File: src/rtl/inst_fetch.sv
// rtl/inst_fetch.sv - fetch stage: PC, ROM addressing, IF/ID register, stall/redirect/halt
// Owns the program counter and captures the combinational ROM word into the IF/ID register.
module inst_fetch #(
  parameter int                ADDR_W   = 32,
  parameter int                INST_W   = 32,
  parameter logic [ADDR_W-1:0] RESET_PC = '0,
  parameter logic [INST_W-1:0] NOP_WORD = '0
) (
  input  logic              clk,
  input  logic              rst,
  output logic [ADDR_W-1:0] inst_addr,
  input  logic [INST_W-1:0] rom_inst,
  input  logic              stall,
  input  logic              redirect_valid,
  input  logic [ADDR_W-1:0] redirect_pc,
  input  logic              halt_req,
  output logic [INST_W-1:0] if_inst,
  output logic [ADDR_W-1:0] if_pc,
  output logic              if_valid,
  output logic              halted,
  output logic [31:0]       fetch_count
);

  typedef enum logic [1:0] {S_BOOT, S_RUN, S_HALT} state_t;

  state_t            r_state;
  logic [ADDR_W-1:0] r_pc;
  logic [INST_W-1:0] r_inst;
  logic [ADDR_W-1:0] r_if_pc;
  logic              r_valid;
  logic [31:0]       r_count;

  state_t            w_state_nxt;
  logic [ADDR_W-1:0] w_pc_nxt;
  logic [INST_W-1:0] w_inst_nxt;
  logic [ADDR_W-1:0] w_if_pc_nxt;
  logic              w_valid_nxt;
  logic [31:0]       w_count_nxt;

  always_ff @(posedge clk) begin
    if (rst) r_state <= S_BOOT;
    else     r_state <= w_state_nxt;
  end

  // In RUN, redirect beats halt, halt beats stall, stall beats advance.
  always_comb begin
    w_state_nxt = r_state;
    w_pc_nxt    = r_pc;
    w_inst_nxt  = r_inst;
    w_if_pc_nxt = r_if_pc;
    w_valid_nxt = r_valid;
    w_count_nxt = r_count;
    case (r_state)
      S_BOOT: begin
        w_state_nxt = halt_req ? S_HALT : S_RUN;
      end
      S_RUN: begin
        if (redirect_valid) begin
          w_pc_nxt    = redirect_pc;
          w_inst_nxt  = NOP_WORD;
          w_valid_nxt = 1'b0;
        end else if (halt_req) begin
          w_state_nxt = S_HALT;
          w_inst_nxt  = NOP_WORD;
          w_valid_nxt = 1'b0;
        end else if (!stall) begin
          w_inst_nxt  = rom_inst;
          w_if_pc_nxt = r_pc;
          w_valid_nxt = 1'b1;
          w_pc_nxt    = r_pc + 1'b1;
          w_count_nxt = r_count + 32'd1;
        end
      end
      S_HALT: begin
        w_valid_nxt = 1'b0;
      end
      default: begin
        w_state_nxt = S_HALT;
        w_valid_nxt = 1'b0;
      end
    endcase
  end

  always_ff @(posedge clk) begin
    if (rst) begin
      r_pc    <= RESET_PC;
      r_inst  <= NOP_WORD;
      r_if_pc <= '0;
      r_valid <= 1'b0;
      r_count <= '0;
    end else begin
      r_pc    <= w_pc_nxt;
      r_inst  <= w_inst_nxt;
      r_if_pc <= w_if_pc_nxt;
      r_valid <= w_valid_nxt;
      r_count <= w_count_nxt;
    end
  end

  assign inst_addr   = r_pc;
  assign if_inst     = r_inst;
  assign if_pc       = r_if_pc;
  assign if_valid    = r_valid;
  assign halted      = (r_state == S_HALT);
  assign fetch_count = r_count;

endmodule
File: config.mk
export PLATFORM = ihp-sg13g2
export DESIGN_NAME = inst_fetch
export DESIGN_NICKNAME = d
export VERILOG_FILES = /design/src/rtl/inst_fetch.sv
export SDC_FILE = /design/constraint.sdc
export NUM_CORES = 1
export LEC_CHECK = 0
export BUFFER_PORTS_ARGS = -buffer_cell sg13g2_buf_2
export CAP_MARGIN = 10
export CORE_ASPECT_RATIO = 0.75
export CORE_MARGIN = 22
export CORE_UTILIZATION = 50
export CTS_BUF_LIST = sg13g2_buf_4 sg13g2_buf_8
export CTS_CLUSTER_SIZE = 5
export DETAILED_ROUTE_END_ITERATION = 6
export MAX_ROUTING_LAYER = Metal4
export PLACE_DENSITY = 0.84
export SYNTH_ARGS = -nofsm -noshare
export SYNTH_HDL_FRONTEND = slang
export SYNTH_SLANG_ARGS = --single-unit
File: constraint.sdc
create_clock -name clk -period 2.8 [get_ports clk]
set_clock_uncertainty 0.2 [all_clocks]
set_input_delay 0.14 -clock clk [delete_from_list [all_inputs] [get_ports clk]]
set_output_delay 0.14 -clock clk [all_outputs]
set_load 0.01 [all_outputs]
=== After elaboration in Yosys (flattened, before gate mapping) ===
Cells that the tools add are included.

* $add $sub $neg: 2
* Eq/ne operators: 8
* Muxes and demuxes: 14
* Bitwise gates (word level): 5
* Reduce and logical (&&, ||, !) cells: 6

{| class="wikitable"
|+ Operator list
! cell !! count
|-
| $mux 32 || 6
|-
| $add 32x1->32 const B || 2
|-
| $mux 2 || 3
|-
| $ne 2x2->1 const B || 3
|-
| $pmux 2 s3 || 1
|-
| $reduce_and 3->1 || 2
|-
| $not 1->1 || 5
|-
| $ne 4x4->1 const B || 1
|-
| $reduce_and 2->1 || 2
|-
| $reduce_and 4->1 || 1
|-
| $mux 1 || 3
|-
| $ne 3x1->1 const B || 1
|-
| $eq 2x1->1 const B || 1
|-
| $eq 2x2->1 const B || 1
|-
| $logic_not 2->1 || 1
|-
| $ne 2x1->1 const B || 1
|-
| $pmux 1 s2 || 1
|}

* Bits in registers: 131
* Input port bits: 69
* Output and inout bits: 130
* Logic and storage cells: 41

=== Logic depth before layout (Yosys ltp) ===
Gate-level depths: netlist (run 1).

* Depth in word-level cells: 4
* Depth in mapped cells: 8
* Mapped depth without buffers: 5

=== Least setup slack after synthesis (run 1) ===
No wires, ideal clock.

* Kind: register to register
* Start point: register r_pc[1], in the netlist inst_addr[1]
* End point: register r_pc[29], in the netlist inst_addr[29]
* Library setup time: 0.126 ns
* Data arrival time: 1.330 ns
* Required time: 2.474 ns
* Slack: 1.144 ns
* Stages on the path, launching flop included: 8
* Path buffers: 2
* Clock period less this slack: 1.656 ns
* Cell sequence: dfrbpq_1 buf_8 nand4_1 or4_1 buf_4 nor4_2 mux2_2 a21oi_1

* Longest elaborated chain between the ends: 4

{| class="wikitable"
|+ RTL lines
! item !! RTL line !! RTL
|-
| from (decl) || 27 || <nowiki>logic [ADDR_W-1:0] r_pc;</nowiki>
|-
| from (signal assigned) || 92 || <nowiki>r_pc <= w_pc_nxt;</nowiki>
|-
| $add 32x1->32 || 70 || <nowiki>w_pc_nxt = r_pc + 1'b1;</nowiki>
|-
| $mux 32 || 66 || <nowiki>end else if (!stall) begin</nowiki>
|-
| $mux 32 || 62 || <nowiki>end else if (halt_req) begin</nowiki>
|-
| $mux 32 || 58 || <nowiki>if (redirect_valid) begin</nowiki>
|}

No other way between the ends. The select of a mux whose other input is x is not followed.
A chain may end at the register's enable or synchronous reset.

=== Worst setup path in the final report (run 1) ===
* Start point: register r_state[1]
* End point: register r_inst[18], in the netlist if_inst[18]

* Longest elaborated chain between the ends: 2

{| class="wikitable"
|+ RTL lines
! item !! RTL line !! RTL
|-
| from (decl) || 26 || <nowiki>state_t r_state;</nowiki>
|-
| from (signal assigned) || 42 || <nowiki>else r_state <= w_state_nxt;</nowiki>
|-
| $eq 2x1->1 || 53 || <nowiki>case (r_state)</nowiki>
|-
| $reduce_and 2->1 (no source line) || - ||
|-
| to (signal assigned) || 93 || <nowiki>r_inst <= w_inst_nxt;</nowiki>
|-
| to (decl) || 28 || <nowiki>logic [INST_W-1:0] r_inst;</nowiki>
|}

No other way between the ends.

==> flow_metrics.py, run 1 <==
metrics = {
    "routing": {
        "drcViolationCount": 0,
        "drt_iter0_markers": 318,
        "via_per_inst": 5.65,
        "routed_wl_mm": 33.0,
        "first_pass_iters": 4,
        "routedWlPerCell_um": 27.0,
        "antenna_left": 0,
        "via_count": 6919,
    },
    "critical_path": {
        "critPathRequiredTime_ns": 2.77,
        "cp-start-kind": "flip-flop",
        "crit_arrival_ns": 1.97,
        "crit_top_cell": "a21oi_1",
        "cpPeakStageDelay_ns": 0.38,
        "cp_cell_sequence": "nand2b_1 > a21oi_1 > buf_1 > nand3_1 > a21oi_1 > dlygate4sd3_1",
        "crit_buf_inv": 2,
        "critPathCaptureType": "flip-flop",
        "worstSetupPathType": "flip-flop to flip-flop",
        "crit_family": "buffers and inverters",
        "worst-path-max-fanout": 8,
        "crit_slowest_cell": "dlygate4sd3_1",
    },
    "timing": {
        "worstMarginPinSlew_ns": 0.400,
        "hold_viol": 0,
        "fin_tns_setup_ns": 0,
        "slew-limit-headroom_pct": 84.0,
        "hold_ws_ns": 0.0506,
        "min_period_ns": 2.00,
        "fmax_ghz": 0.501,
        "drv_slew": 0,
        "rsz0062_at_grt": "no",
        "finalSetupViolCount": 0,
        "timing.final.crit_share_pct": 71.3,
        "drv_fanout": 1,
        "layout_setup_ws_ns": 0.804,
    },
    "grt": {
        "grt_use_metal4_pct": 0.204,
        "busiest_layer": "Metal2",
        "grt_pass1_vias": 7101,
        "grt_use_metal3_pct": 16.9,
        "antenna_found_initial": 0,
        "grt_pass1_wl_mm": 50.8,
        "grt_usage_pct": 14.9,
        "globalRoutemetal2Util_pct": 27.0,
        "overflow": 0,
        "grt_max_degree": 17,
    },
    "floorplan": {
        "die-height_um": 180,
        "ioPinCount": 199,
        "die_w_um": 225,
        "start_util_pct": 51.5,
        "tap_cells": 0,
        "die-area_mm2": 0.0406,
        "num_rows": 35,
        "core_mm2": 0.0239,
    },
    "run": {
        "drv_cap": 0,
    },
    "cts": {
        "clockBufferDepth": 3,
        "clk_pin_slew_ns": 0.02,
        "cts_htree_levels": 5,
        "cts_inserted_buffers": 49,
        "clock_sinks": 131,
        "clock_latency_ns": 0.30,
        "cts_root_buf": "buf_8",
        "ctsResizeCount": 0,
        "tritoncts": "built",
    },
    "logic_synthesis": {
        "ys_top_cells_by_area": "dfrbpq_1 (52%), a21oi_1 (7.6%), nand2_1 (7.4%), nand3_1 (3.7%), buf_1 (3.3%)",
        "yosysUniqueCellTypes": 36,
        "synth-seq-cells": 131,
        "synthTopCellsByCount": "dfrbpq_1 (131), nand2_1 (125), a21oi_1 (104)",
        "syn_avg_cell_area_um2": 16.0,
        "synth-compound-area-share_pct": 13.6,
        "yosysSeqAreaShare_pct": 52.0,
        "synth_area_leader_cell": "dfrbpq_1",
        "yosys_warnings": 1,
        "synth_top_area_share_pct": 52.0,
        "syn_inst": 770,
        "dominantRegCellSynth": "dfrbpq_1",
        "synth_comb_area_leader": "simple AND/OR/NAND/NOR gates",
        "synth_simple_gate_area_share_pct": 24.7,
        "synth_area_mm2": 0.0123,
        "yosysMostFrequentCell": "dfrbpq_1",
        "synthMuxAreaShare_pct": 1.04,
        "synth-xor-area-share_pct": 2.94,
    },
    "placed_design": {
        "place.gp.congestion": 0.737,
        "dp_slack_ns": 0.922,
        "port_buffers": 198,
        "hpwl_mm": 23.9,
        "placed_area_mm2": 0.0150,
    },
    "run_status": {
        "failed_checks": "fanout limit",
        "status": "finished with violations",
    },
    "cells_and_area": {
        "fin_nets": 1293,
        "area_growth_pct": 40.5,
        "stdcell_area_mm2": 0.0173,
        "layout-drive-gt1-share_pct": 20.8,
        "diodes": 0,
    },
    "pwr": {
        "power_w": 0.00475,
        "ir_drop_mv": 6.90,
        "leakage_nw": 531,
        "p_clk_share_pct": 40.0,
        "p_sw_share_pct": 16.4,
        "power_frac_seq_pct": 54.5,
        "combPwrFrac_pct": 5.5,
        "powerDensity_mw_per_mm2": 274,
        "power_switching_w": 0.000778,
        "p_int_w": 0.00397,
    },
    "worst_hold_path": {
        "hold_class": "input pin to flip-flop",
    },
}
-- worst min-delay path, cell delays in order --
cell	delay [ns]
buf_2	0.06
and2_1	0.07
a21o_1	0.07
a22oi_1	0.09
a21oi_1	0.07
-- cells in the final DEF (no fill, tap or decap), types with 3 or more instances in the layout --
| cell | n |
|---|---|
| nor4_2 | 3 |
| nand2b_1 | 7 |
| a21o_1 | 9 |
| mux2_1 | 6 |
| nor2_1 | 54 |
| and2_1 | 11 |
| and3_1 | 8 |
| a22oi_1 | 13 |
| dfrbpq_1 | 131 |
| xnor2_1 | 14 |
| buf_2 | 198 |
| nand4_1 | 26 |
| o21ai_1 | 40 |
| nor4_1 | 13 |
| buf_8 | 49 |
| dlygate4sd3_1 | 71 |
| tiehi | 131 |
| a21oi_1 | 104 |
| xor2_1 | 11 |
| nand2_1 | 125 |
| a221oi_1 | 8 |
| and4_1 | 9 |
| nand3b_1 | 6 |
| buf_1 | 72 |
| nor2b_1 | 9 |
| nor3_1 | 18 |
| inv_1 | 19 |
| nand3_1 | 51 |
-- sequential cells by signal, indices dropped and copies added (netlist names) --
signal,count
if_valid,1
if_pc,32
if_inst,32
fetch_count,32
inst_addr,32
r_state,2
-- what timing repair did --
action,4_1_cts,5_1_grt
setup buffers,0,0
endpoints found under the setup margin,0,0
hold buffers,71,0
endpoints found under the hold margin,67,0
-- metrics by stage --
| stage | instances | utilization, % |
|---|---|---|
| 5_1_grt | 1225 | 72.4 |
| 2_1_floorplan | 900 | - |
| 4_1_cts | 1225 | 72.4 |
| 6_report | 1225 | 72.4 |
| 3_5_place_dp | 1102 | 62.7 |
| 3_3_place_gp | 1102 | 62.7 |
-- area by class of cell --
cell class / instances / area (um^2)
Clock buffer: 49 / 1160
Clock inverter: 3 / 16.3
Fill cell: 1089 / 6600
Inverter: 17 / 98.0
Multi-Input combinational cell: 553 / 5220
Sequential cell: 131 / 6420
Tie cell: 131 / 951
Timing Repair Buffer: 341 / 3480
-- path summary, 6_finish.rpt --
path                   startpoint       endpoint  slack [ns]  cells past startpoint
setup / recovery       r_state[1]    if_inst[18]        0.80                      6
hold / removal    redirect_pc[19]  inst_addr[19]        0.05                      5
setup reg to reg       r_state[1]    if_inst[18]        0.80                      6
hold reg to reg       if_inst[14]    if_inst[14]        0.09                      2
-- layer usage --
layer   share of wire [%]  vias up  wire length (um)
Metal5                  0        -                 0
Metal2                 52     3171             17300
Metal4                3.9        0              1270
Metal3                 44      190             14500
Metal1                  -     3558                 -
-- cells by family after synthesis --
kind of cell | count (synthesis)
AOI/OAI and AO/OA | 174
other | 1
buffers and inverters | 85
DFF | 131
and+or+nand+nor | 347
xor gates and xnor gates | 25
muxes | 7
-- power by group through the flow --
stage | logic (W) | clock network (W) | registers, W
after floorplan | 0.000108 | 0 | 0.00260
after global placement | 0.000189 | 0 | 0.00261
after detailed placement | 0.000191 | 0 | 0.00261
after CTS | 0.000253 | 0.00191 | 0.00259
after global routing | 0.000287 | 0.00200 | 0.00259
final | 0.000262 | 0.00190 | 0.00259
(Power assumes the default switching activity.)
==> inputs of run 2 (changes only) <==
--- a/config.mk
+++ b/config.mk
@@ -9,12 +9,12 @@
 export CAP_MARGIN = 10
 export CORE_ASPECT_RATIO = 0.75
 export CORE_MARGIN = 22
-export CORE_UTILIZATION = 50
+export CORE_UTILIZATION = 49
 export CTS_BUF_LIST = sg13g2_buf_4 sg13g2_buf_8
 export CTS_CLUSTER_SIZE = 5
 export DETAILED_ROUTE_END_ITERATION = 6
 export MAX_ROUTING_LAYER = Metal4
-export PLACE_DENSITY = 0.84
+export PLACE_DENSITY = 0.86
 export SYNTH_ARGS = -nofsm -noshare
 export SYNTH_HDL_FRONTEND = slang
 export SYNTH_SLANG_ARGS = --single-unit
==> constraint.sdc (replaced) <==
create_clock -name clk -period 1.8 [get_ports clk]
set_clock_uncertainty 0.2 [all_clocks]
set_input_delay 0.09 -clock clk [delete_from_list [all_inputs] [get_ports clk]]
set_output_delay 0.09 -clock clk [all_outputs]
set_load 0.01 [all_outputs]
==> run 2 against run 1 <==
Compared with the run above: the run still ends with fanout limit unresolved; die area up 1.6%; core utilization fell by 2.2 points; clock-buffer cell count unchanged; sequential share of layout area shrank 0.29 points; critical endpoint is now inst_addr[17]; largest cell class unchanged.
==> flow_metrics.py, run 2 (synthesis gave the netlist of run 1 again) <==
metrics = {
    "timing": {
        "slew-limit-headroom_pct": 86.6,
        "rsz0062_at_grt": "yes",
        "worstMarginPinSlew_ns": 0.335,
        "fmax_ghz": 0.577,
        "hold_viol": 0,
        "fin_tns_setup_ns": 0,
        "timing.final.crit_share_pct": 96.3,
        "hold_ws_ns": 0.0912,
        "finalSetupViolCount": 0,
        "drv_fanout": 1,
        "min_period_ns": 1.73,
        "drv_slew": 0,
        "layout_setup_ws_ns": 0.0670,
    },
    "placed_design": {
        "place.gp.congestion": 0.701,
        "port_buffers": 198,
        "dp_slack_ns": 0.0793,
        "hpwl_mm": 24.2,
    },
    "critical_path": {
        "crit_buf_inv": 2,
        "critPathRequiredTime_ns": 1.77,
        "r2r_slack_ns": 0.07,
        "crit-reg2reg-capture": "inst_addr[17]",
        "worstSetupEndpoint": "inst_addr[17]",
        "worstSetupPathType": "flip-flop to flip-flop",
        "critPathCaptureType": "flip-flop",
        "worst-path-max-fanout": 7,
        "cp_cell_sequence": "nand3_1 > buf_1 > nor4_2 > buf_1 > a21oi_1 > o21ai_1 > a21oi_1",
        "cp.depth": 7,
        "crit_family": "simple AND/OR/NAND/NOR gates",
        "r2r_cells": 7,
        "crit_arrival_ns": 1.71,
        "cpPeakStageDelay_ns": 0.27,
        "crit_slowest_cell": "nor4_2",
        "startpoint": "inst_addr[5]",
        "cp-start-kind": "flip-flop",
        "r2r-start": "inst_addr[5]",
    },
    "cts": {
        "cts_root_buf": "buf_8",
        "clock_latency_ns": 0.30,
        "clock_sinks": 131,
        "cts_inserted_buffers": 49,
        "tritoncts": "built",
        "cts_htree_levels": 5,
        "clockBufferDepth": 3,
        "clk_pin_slew_ns": 0.02,
    },
    "cells_and_area": {
        "layout-drive-gt1-share_pct": 21.6,
        "fin_nets": 1309,
        "postLayoutCoreUtil_pct": 70.2,
        "layout_common_cells": "buf_2 (207), dfrbpq_1 (131), tiehi (131), nand2_1 (125), a21oi_1 (103)",
        "diodes": 0,
        "final_common_cell": "buf_2",
        "area_growth_pct": 41.6,
    },
    "floorplan": {
        "core_mm2": 0.0249,
        "ioPinCount": 199,
        "die-area_mm2": 0.0412,
        "die-height_um": 181,
        "tap_cells": 0,
        "num_rows": 36,
        "start_util_pct": 49.6,
        "die_w_um": 227,
    },
    "grt": {
        "grt_usage_pct": 14.9,
        "grt_pass1_vias": 7308,
        "grt_max_degree": 17,
        "overflow": 0,
        "antenna_found_initial": 0,
        "grt_pass1_wl_mm": 51.3,
    },
    "routing": {
        "antenna_left": 0,
        "first_pass_iters": 5,
        "routedWlPerCell_um": 27.2,
        "via_count": 7163,
        "drcViolationCount": 0,
        "drt_iter0_markers": 438,
        "via_per_inst": 5.77,
        "routed_wl_mm": 33.7,
    },
    "worst_hold_path": {
        "hold_class": "flip-flop to flip-flop",
    },
    "run_status": {
        "failed_checks": "fanout limit",
        "status": "finished with violations",
    },
    "pwr": {
        "ir_drop_mv": 5.86,
        "powerDensity_mw_per_mm2": 424,
        "leakage_nw": 587,
    },
    "run": {
        "drv_cap": 0,
    },
}
run 2: cell count changes in the layout (fill, tap and decap cells not counted):
cell and change:
a21oi_1 -1, a21oi_2 +1, buf_1 +9, buf_2 +9
dlygate4sd3_1 -2, nand2b_1 -1, nand2b_2 +1, nor4_1 -1
nor4_2 +1, or4_1 -1, or4_2 +1
run 2: report_power, final:
part	switching (W)	internal (W)	total (W)
Clock	0.000975	0.00199	0.00297
Sequential	0.0000310	0.00400	0.00403
Combinational	0.000221	0.000197	0.000417
run 2: per-layer routing:
layer,GRT usage [%],share of wire (%),wire (um)
Metal5,-,0,0
Metal4,0.998,5.8,1960
Metal3,16.8,43,14600
Metal2,26.5,51,17200
run 2: worst min path at each step:
stage,start,endpoint,slack [ns],cells past startpoint
after floorplan,rom_inst[0],if_inst[0],0.004,2
after global placement,rom_inst[11],if_inst[11],0.07,3
after detailed placement,rom_inst[16],if_inst[16],0.07,3
after CTS,if_inst[16],if_inst[16],0.09,2
after global routing,if_inst[25],if_inst[25],0.10,2
final,if_inst[11],if_inst[11],0.09,2
run 2: worst min-delay path, delay by kind of cell (launching register included):
kind / cells / cell delay [ns]
simple gates: 1 / 0.04
flops: 1 / 0.17
compound gates: 1 / 0.05
run 2: area by class of cell:
| type | instances | area, um^2 |
|---|---|---|
| Clock buffer | 49 | 1160 |
| Inverter | 17 | 98.0 |
| Sequential cell | 131 | 6420 |
| Multi-Input combinational cell | 553 | 5250 |
| Tie cell | 131 | 951 |
| Fill cell | 1130 | 7410 |
| Clock inverter | 3 | 16.3 |
| Timing Repair Buffer | 357 | 3590 |
run 2: repair_timing:
action	in CTS	in global routing
hold endpoints to repair	83	0
hold buffers	69	0
setup buffers	0	0
endpoints found under the setup margin	0	13
resized for setup	0	6
run 2: metrics by stage:
stage / cell area [um^2] / total power, W / instances
2_1_floorplan: 13300 / 0.00422 / 900
4_1_cts: 17400 / 0.00740 / 1241
3_5_place_dp: 15200 / 0.00436 / 1120
5_1_grt: 17500 / 0.00761 / 1241
6_report: 17500 / 0.00741 / 1241
3_3_place_gp: 15200 / 0.00435 / 1120
==> inputs of run 3 (changes only) <==
--- a/config.mk
+++ b/config.mk
@@ -10,7 +10,7 @@
 export CORE_ASPECT_RATIO = 0.75
 export CORE_MARGIN = 22
 export CORE_UTILIZATION = 49
-export CTS_BUF_LIST = sg13g2_buf_4 sg13g2_buf_8
+export CTS_BUF_LIST = sg13g2_buf_16
 export CTS_CLUSTER_SIZE = 5
 export DETAILED_ROUTE_END_ITERATION = 6
 export MAX_ROUTING_LAYER = Metal4
==> run 3 against run 2 <==
Compared with the run above: the run still ends with fanout limit unresolved; via count increased by 2.5%; first-iteration DRC count increased by 15%; final area increased by 6.6%; critical path type unchanged; highest routed layer unchanged.
==> flow_metrics.py, run 3 (synthesis gave the netlist of run 1 again) <==
metrics = {
    "timing": {
        "slew-limit-headroom_pct": 87.2,
        "hold_ws_ns": 0.0891,
        "worstMarginPinSlew_ns": 0.321,
        "finalSetupViolCount": 0,
        "min_period_ns": 1.75,
        "drv_slew": 0,
        "fmax_ghz": 0.572,
        "layout_setup_ws_ns": 0.0503,
        "timing.final.crit_share_pct": 97.2,
        "hold_viol": 0,
        "drv_fanout": 1,
    },
    "pwr": {
        "ir_drop_mv": 16.0,
        "power_w": 0.00971,
        "powerDensity_mw_per_mm2": 521,
        "leakage_nw": 564,
    },
    "critical_path": {
        "worst-path-max-fanout": 8,
        "cp-start-kind": "flip-flop",
        "worstSetupPathType": "flip-flop to flip-flop",
        "critPathCaptureType": "flip-flop",
        "r2r_cells": 6,
        "critPathRequiredTime_ns": 1.74,
        "crit_arrival_ns": 1.69,
    },
    "cells_and_area": {
        "postLayoutCoreUtil_pct": 74.9,
        "area_growth_pct": 51.0,
        "stdcell_area_mm2": 0.0186,
        "diodes": 0,
        "final_common_cell": "buf_2",
        "fin_nets": 1320,
        "layout_common_cells": "buf_2 (209), dfrbpq_1 (131), tiehi (131), nand2_1 (125), a21oi_1 (103)",
        "layout-drive-gt1-share_pct": 21.6,
    },
    "run_status": {
        "failed_checks": "fanout limit",
        "status": "finished with violations",
    },
    "placed_design": {
        "hpwl_mm": 24.2,
        "place.gp.congestion": 0.701,
        "placed_area_mm2": 0.0152,
        "port_buffers": 198,
        "dp_slack_ns": 0.0793,
    },
    "grt": {
        "grt_max_degree": 17,
        "grt_pass1_vias": 7239,
        "overflow": 0,
        "grt_usage_pct": 15.4,
        "grt_pass1_wl_mm": 52.9,
        "antenna_found_initial": 0,
    },
    "routing": {
        "drt_iter0_markers": 502,
        "routedWlPerCell_um": 28.1,
        "via_count": 7345,
        "drcViolationCount": 0,
        "routed_wl_mm": 35.2,
        "antenna_left": 0,
        "via_per_inst": 5.87,
        "first_pass_iters": 4,
    },
    "cts": {
        "tritoncts": "built",
        "cts_root_buf": "buf_16",
        "clockBufferDepth": 3,
        "cts_htree_levels": 5,
        "clock_latency_ns": 0.28,
        "cts_inserted_buffers": 49,
        "clk_pin_slew_ns": 0.02,
        "clock_sinks": 131,
    },
    "floorplan": {
        "num_rows": 36,
        "core_mm2": 0.0249,
        "die_w_um": 227,
        "start_util_pct": 49.6,
        "die-area_mm2": 0.0412,
        "ioPinCount": 199,
        "tap_cells": 0,
        "die-height_um": 181,
    },
    "run": {
        "drv_cap": 0,
    },
    "worst_hold_path": {
        "hold_class": "flip-flop to flip-flop",
        "min_path_cells": 2,
    },
}
## run 3: changes by cell type in the layout (fill, tap and decap cells not counted)
cell / change
buf_8: -49
buf_2: +2
and4_1: -1
and4_2: +1
buf_16: +49
buf_1: +9
## run 3: final cells by class
| type | instances | area [um^2] |
|---|---|---|
| repair buffers | 368 | 3680 |
| inverters | 17 | 98.0 |
| fillers | 974 | 6260 |
| multi-input cells | 553 | 5250 |
| tie cells | 131 | 951 |
| clock inverters | 3 | 16.3 |
| clock buffers | 49 | 2220 |
| flip-flops and latches | 131 | 6420 |
## run 3: path summary, 6_finish.rpt
kind,startpoint,end,slack [ns]
worst max-delay path,inst_addr[12],inst_addr[30],0.05
worst min-delay path,if_inst[11],if_inst[11],0.09
worst max register to register,inst_addr[12],inst_addr[30],0.05
worst min register to register,if_inst[11],if_inst[11],0.09
## run 3: critical path, cell delays in order (launching register included)
cell and delay, ns:
dfrbpq_1 0.24, nand4_1 0.22, or4_2 0.36, nor4_2 0.18, buf_2 0.14, nand3_1 0.11
a221oi_1 0.15
## run 3: timing repair
action                                  CTS  global route
gates resized for setup                   0             8
endpoints found under the setup margin    0            16
endpoints found under the hold margin    79             0
hold buffers                             69             0
setup buffers                             0            11
## run 3: report_power, final
part	total, W	switching [W]	internal [W]
sequential	0.00403	0.0000318	0.00400
combinational	0.000421	0.000223	0.000198
clock	0.00526	0.00132	0.00394
## run 3: metal layers
metal / vias to the layer above / routed length [um] / global-route usage, %
Metal4: 0 / 2080 / 0.584
Metal2: 3364 / 18300 / 28.3
Metal1: 3629 / - / -
Metal3: 352 / 14900 / 17.0
Metal5: - / 0 / -
## run 3: stage by stage
| stage | instances | setup TNS [ns] |
|---|---|---|
| after floorplan | 900 | 0 |
| after global placement | 1120 | 0 |
| after detailed placement | 1120 | 0 |
| after CTS | 1241 | 0 |
| after global routing | 1252 | -0.0702 |
| final | 1252 | 0 |
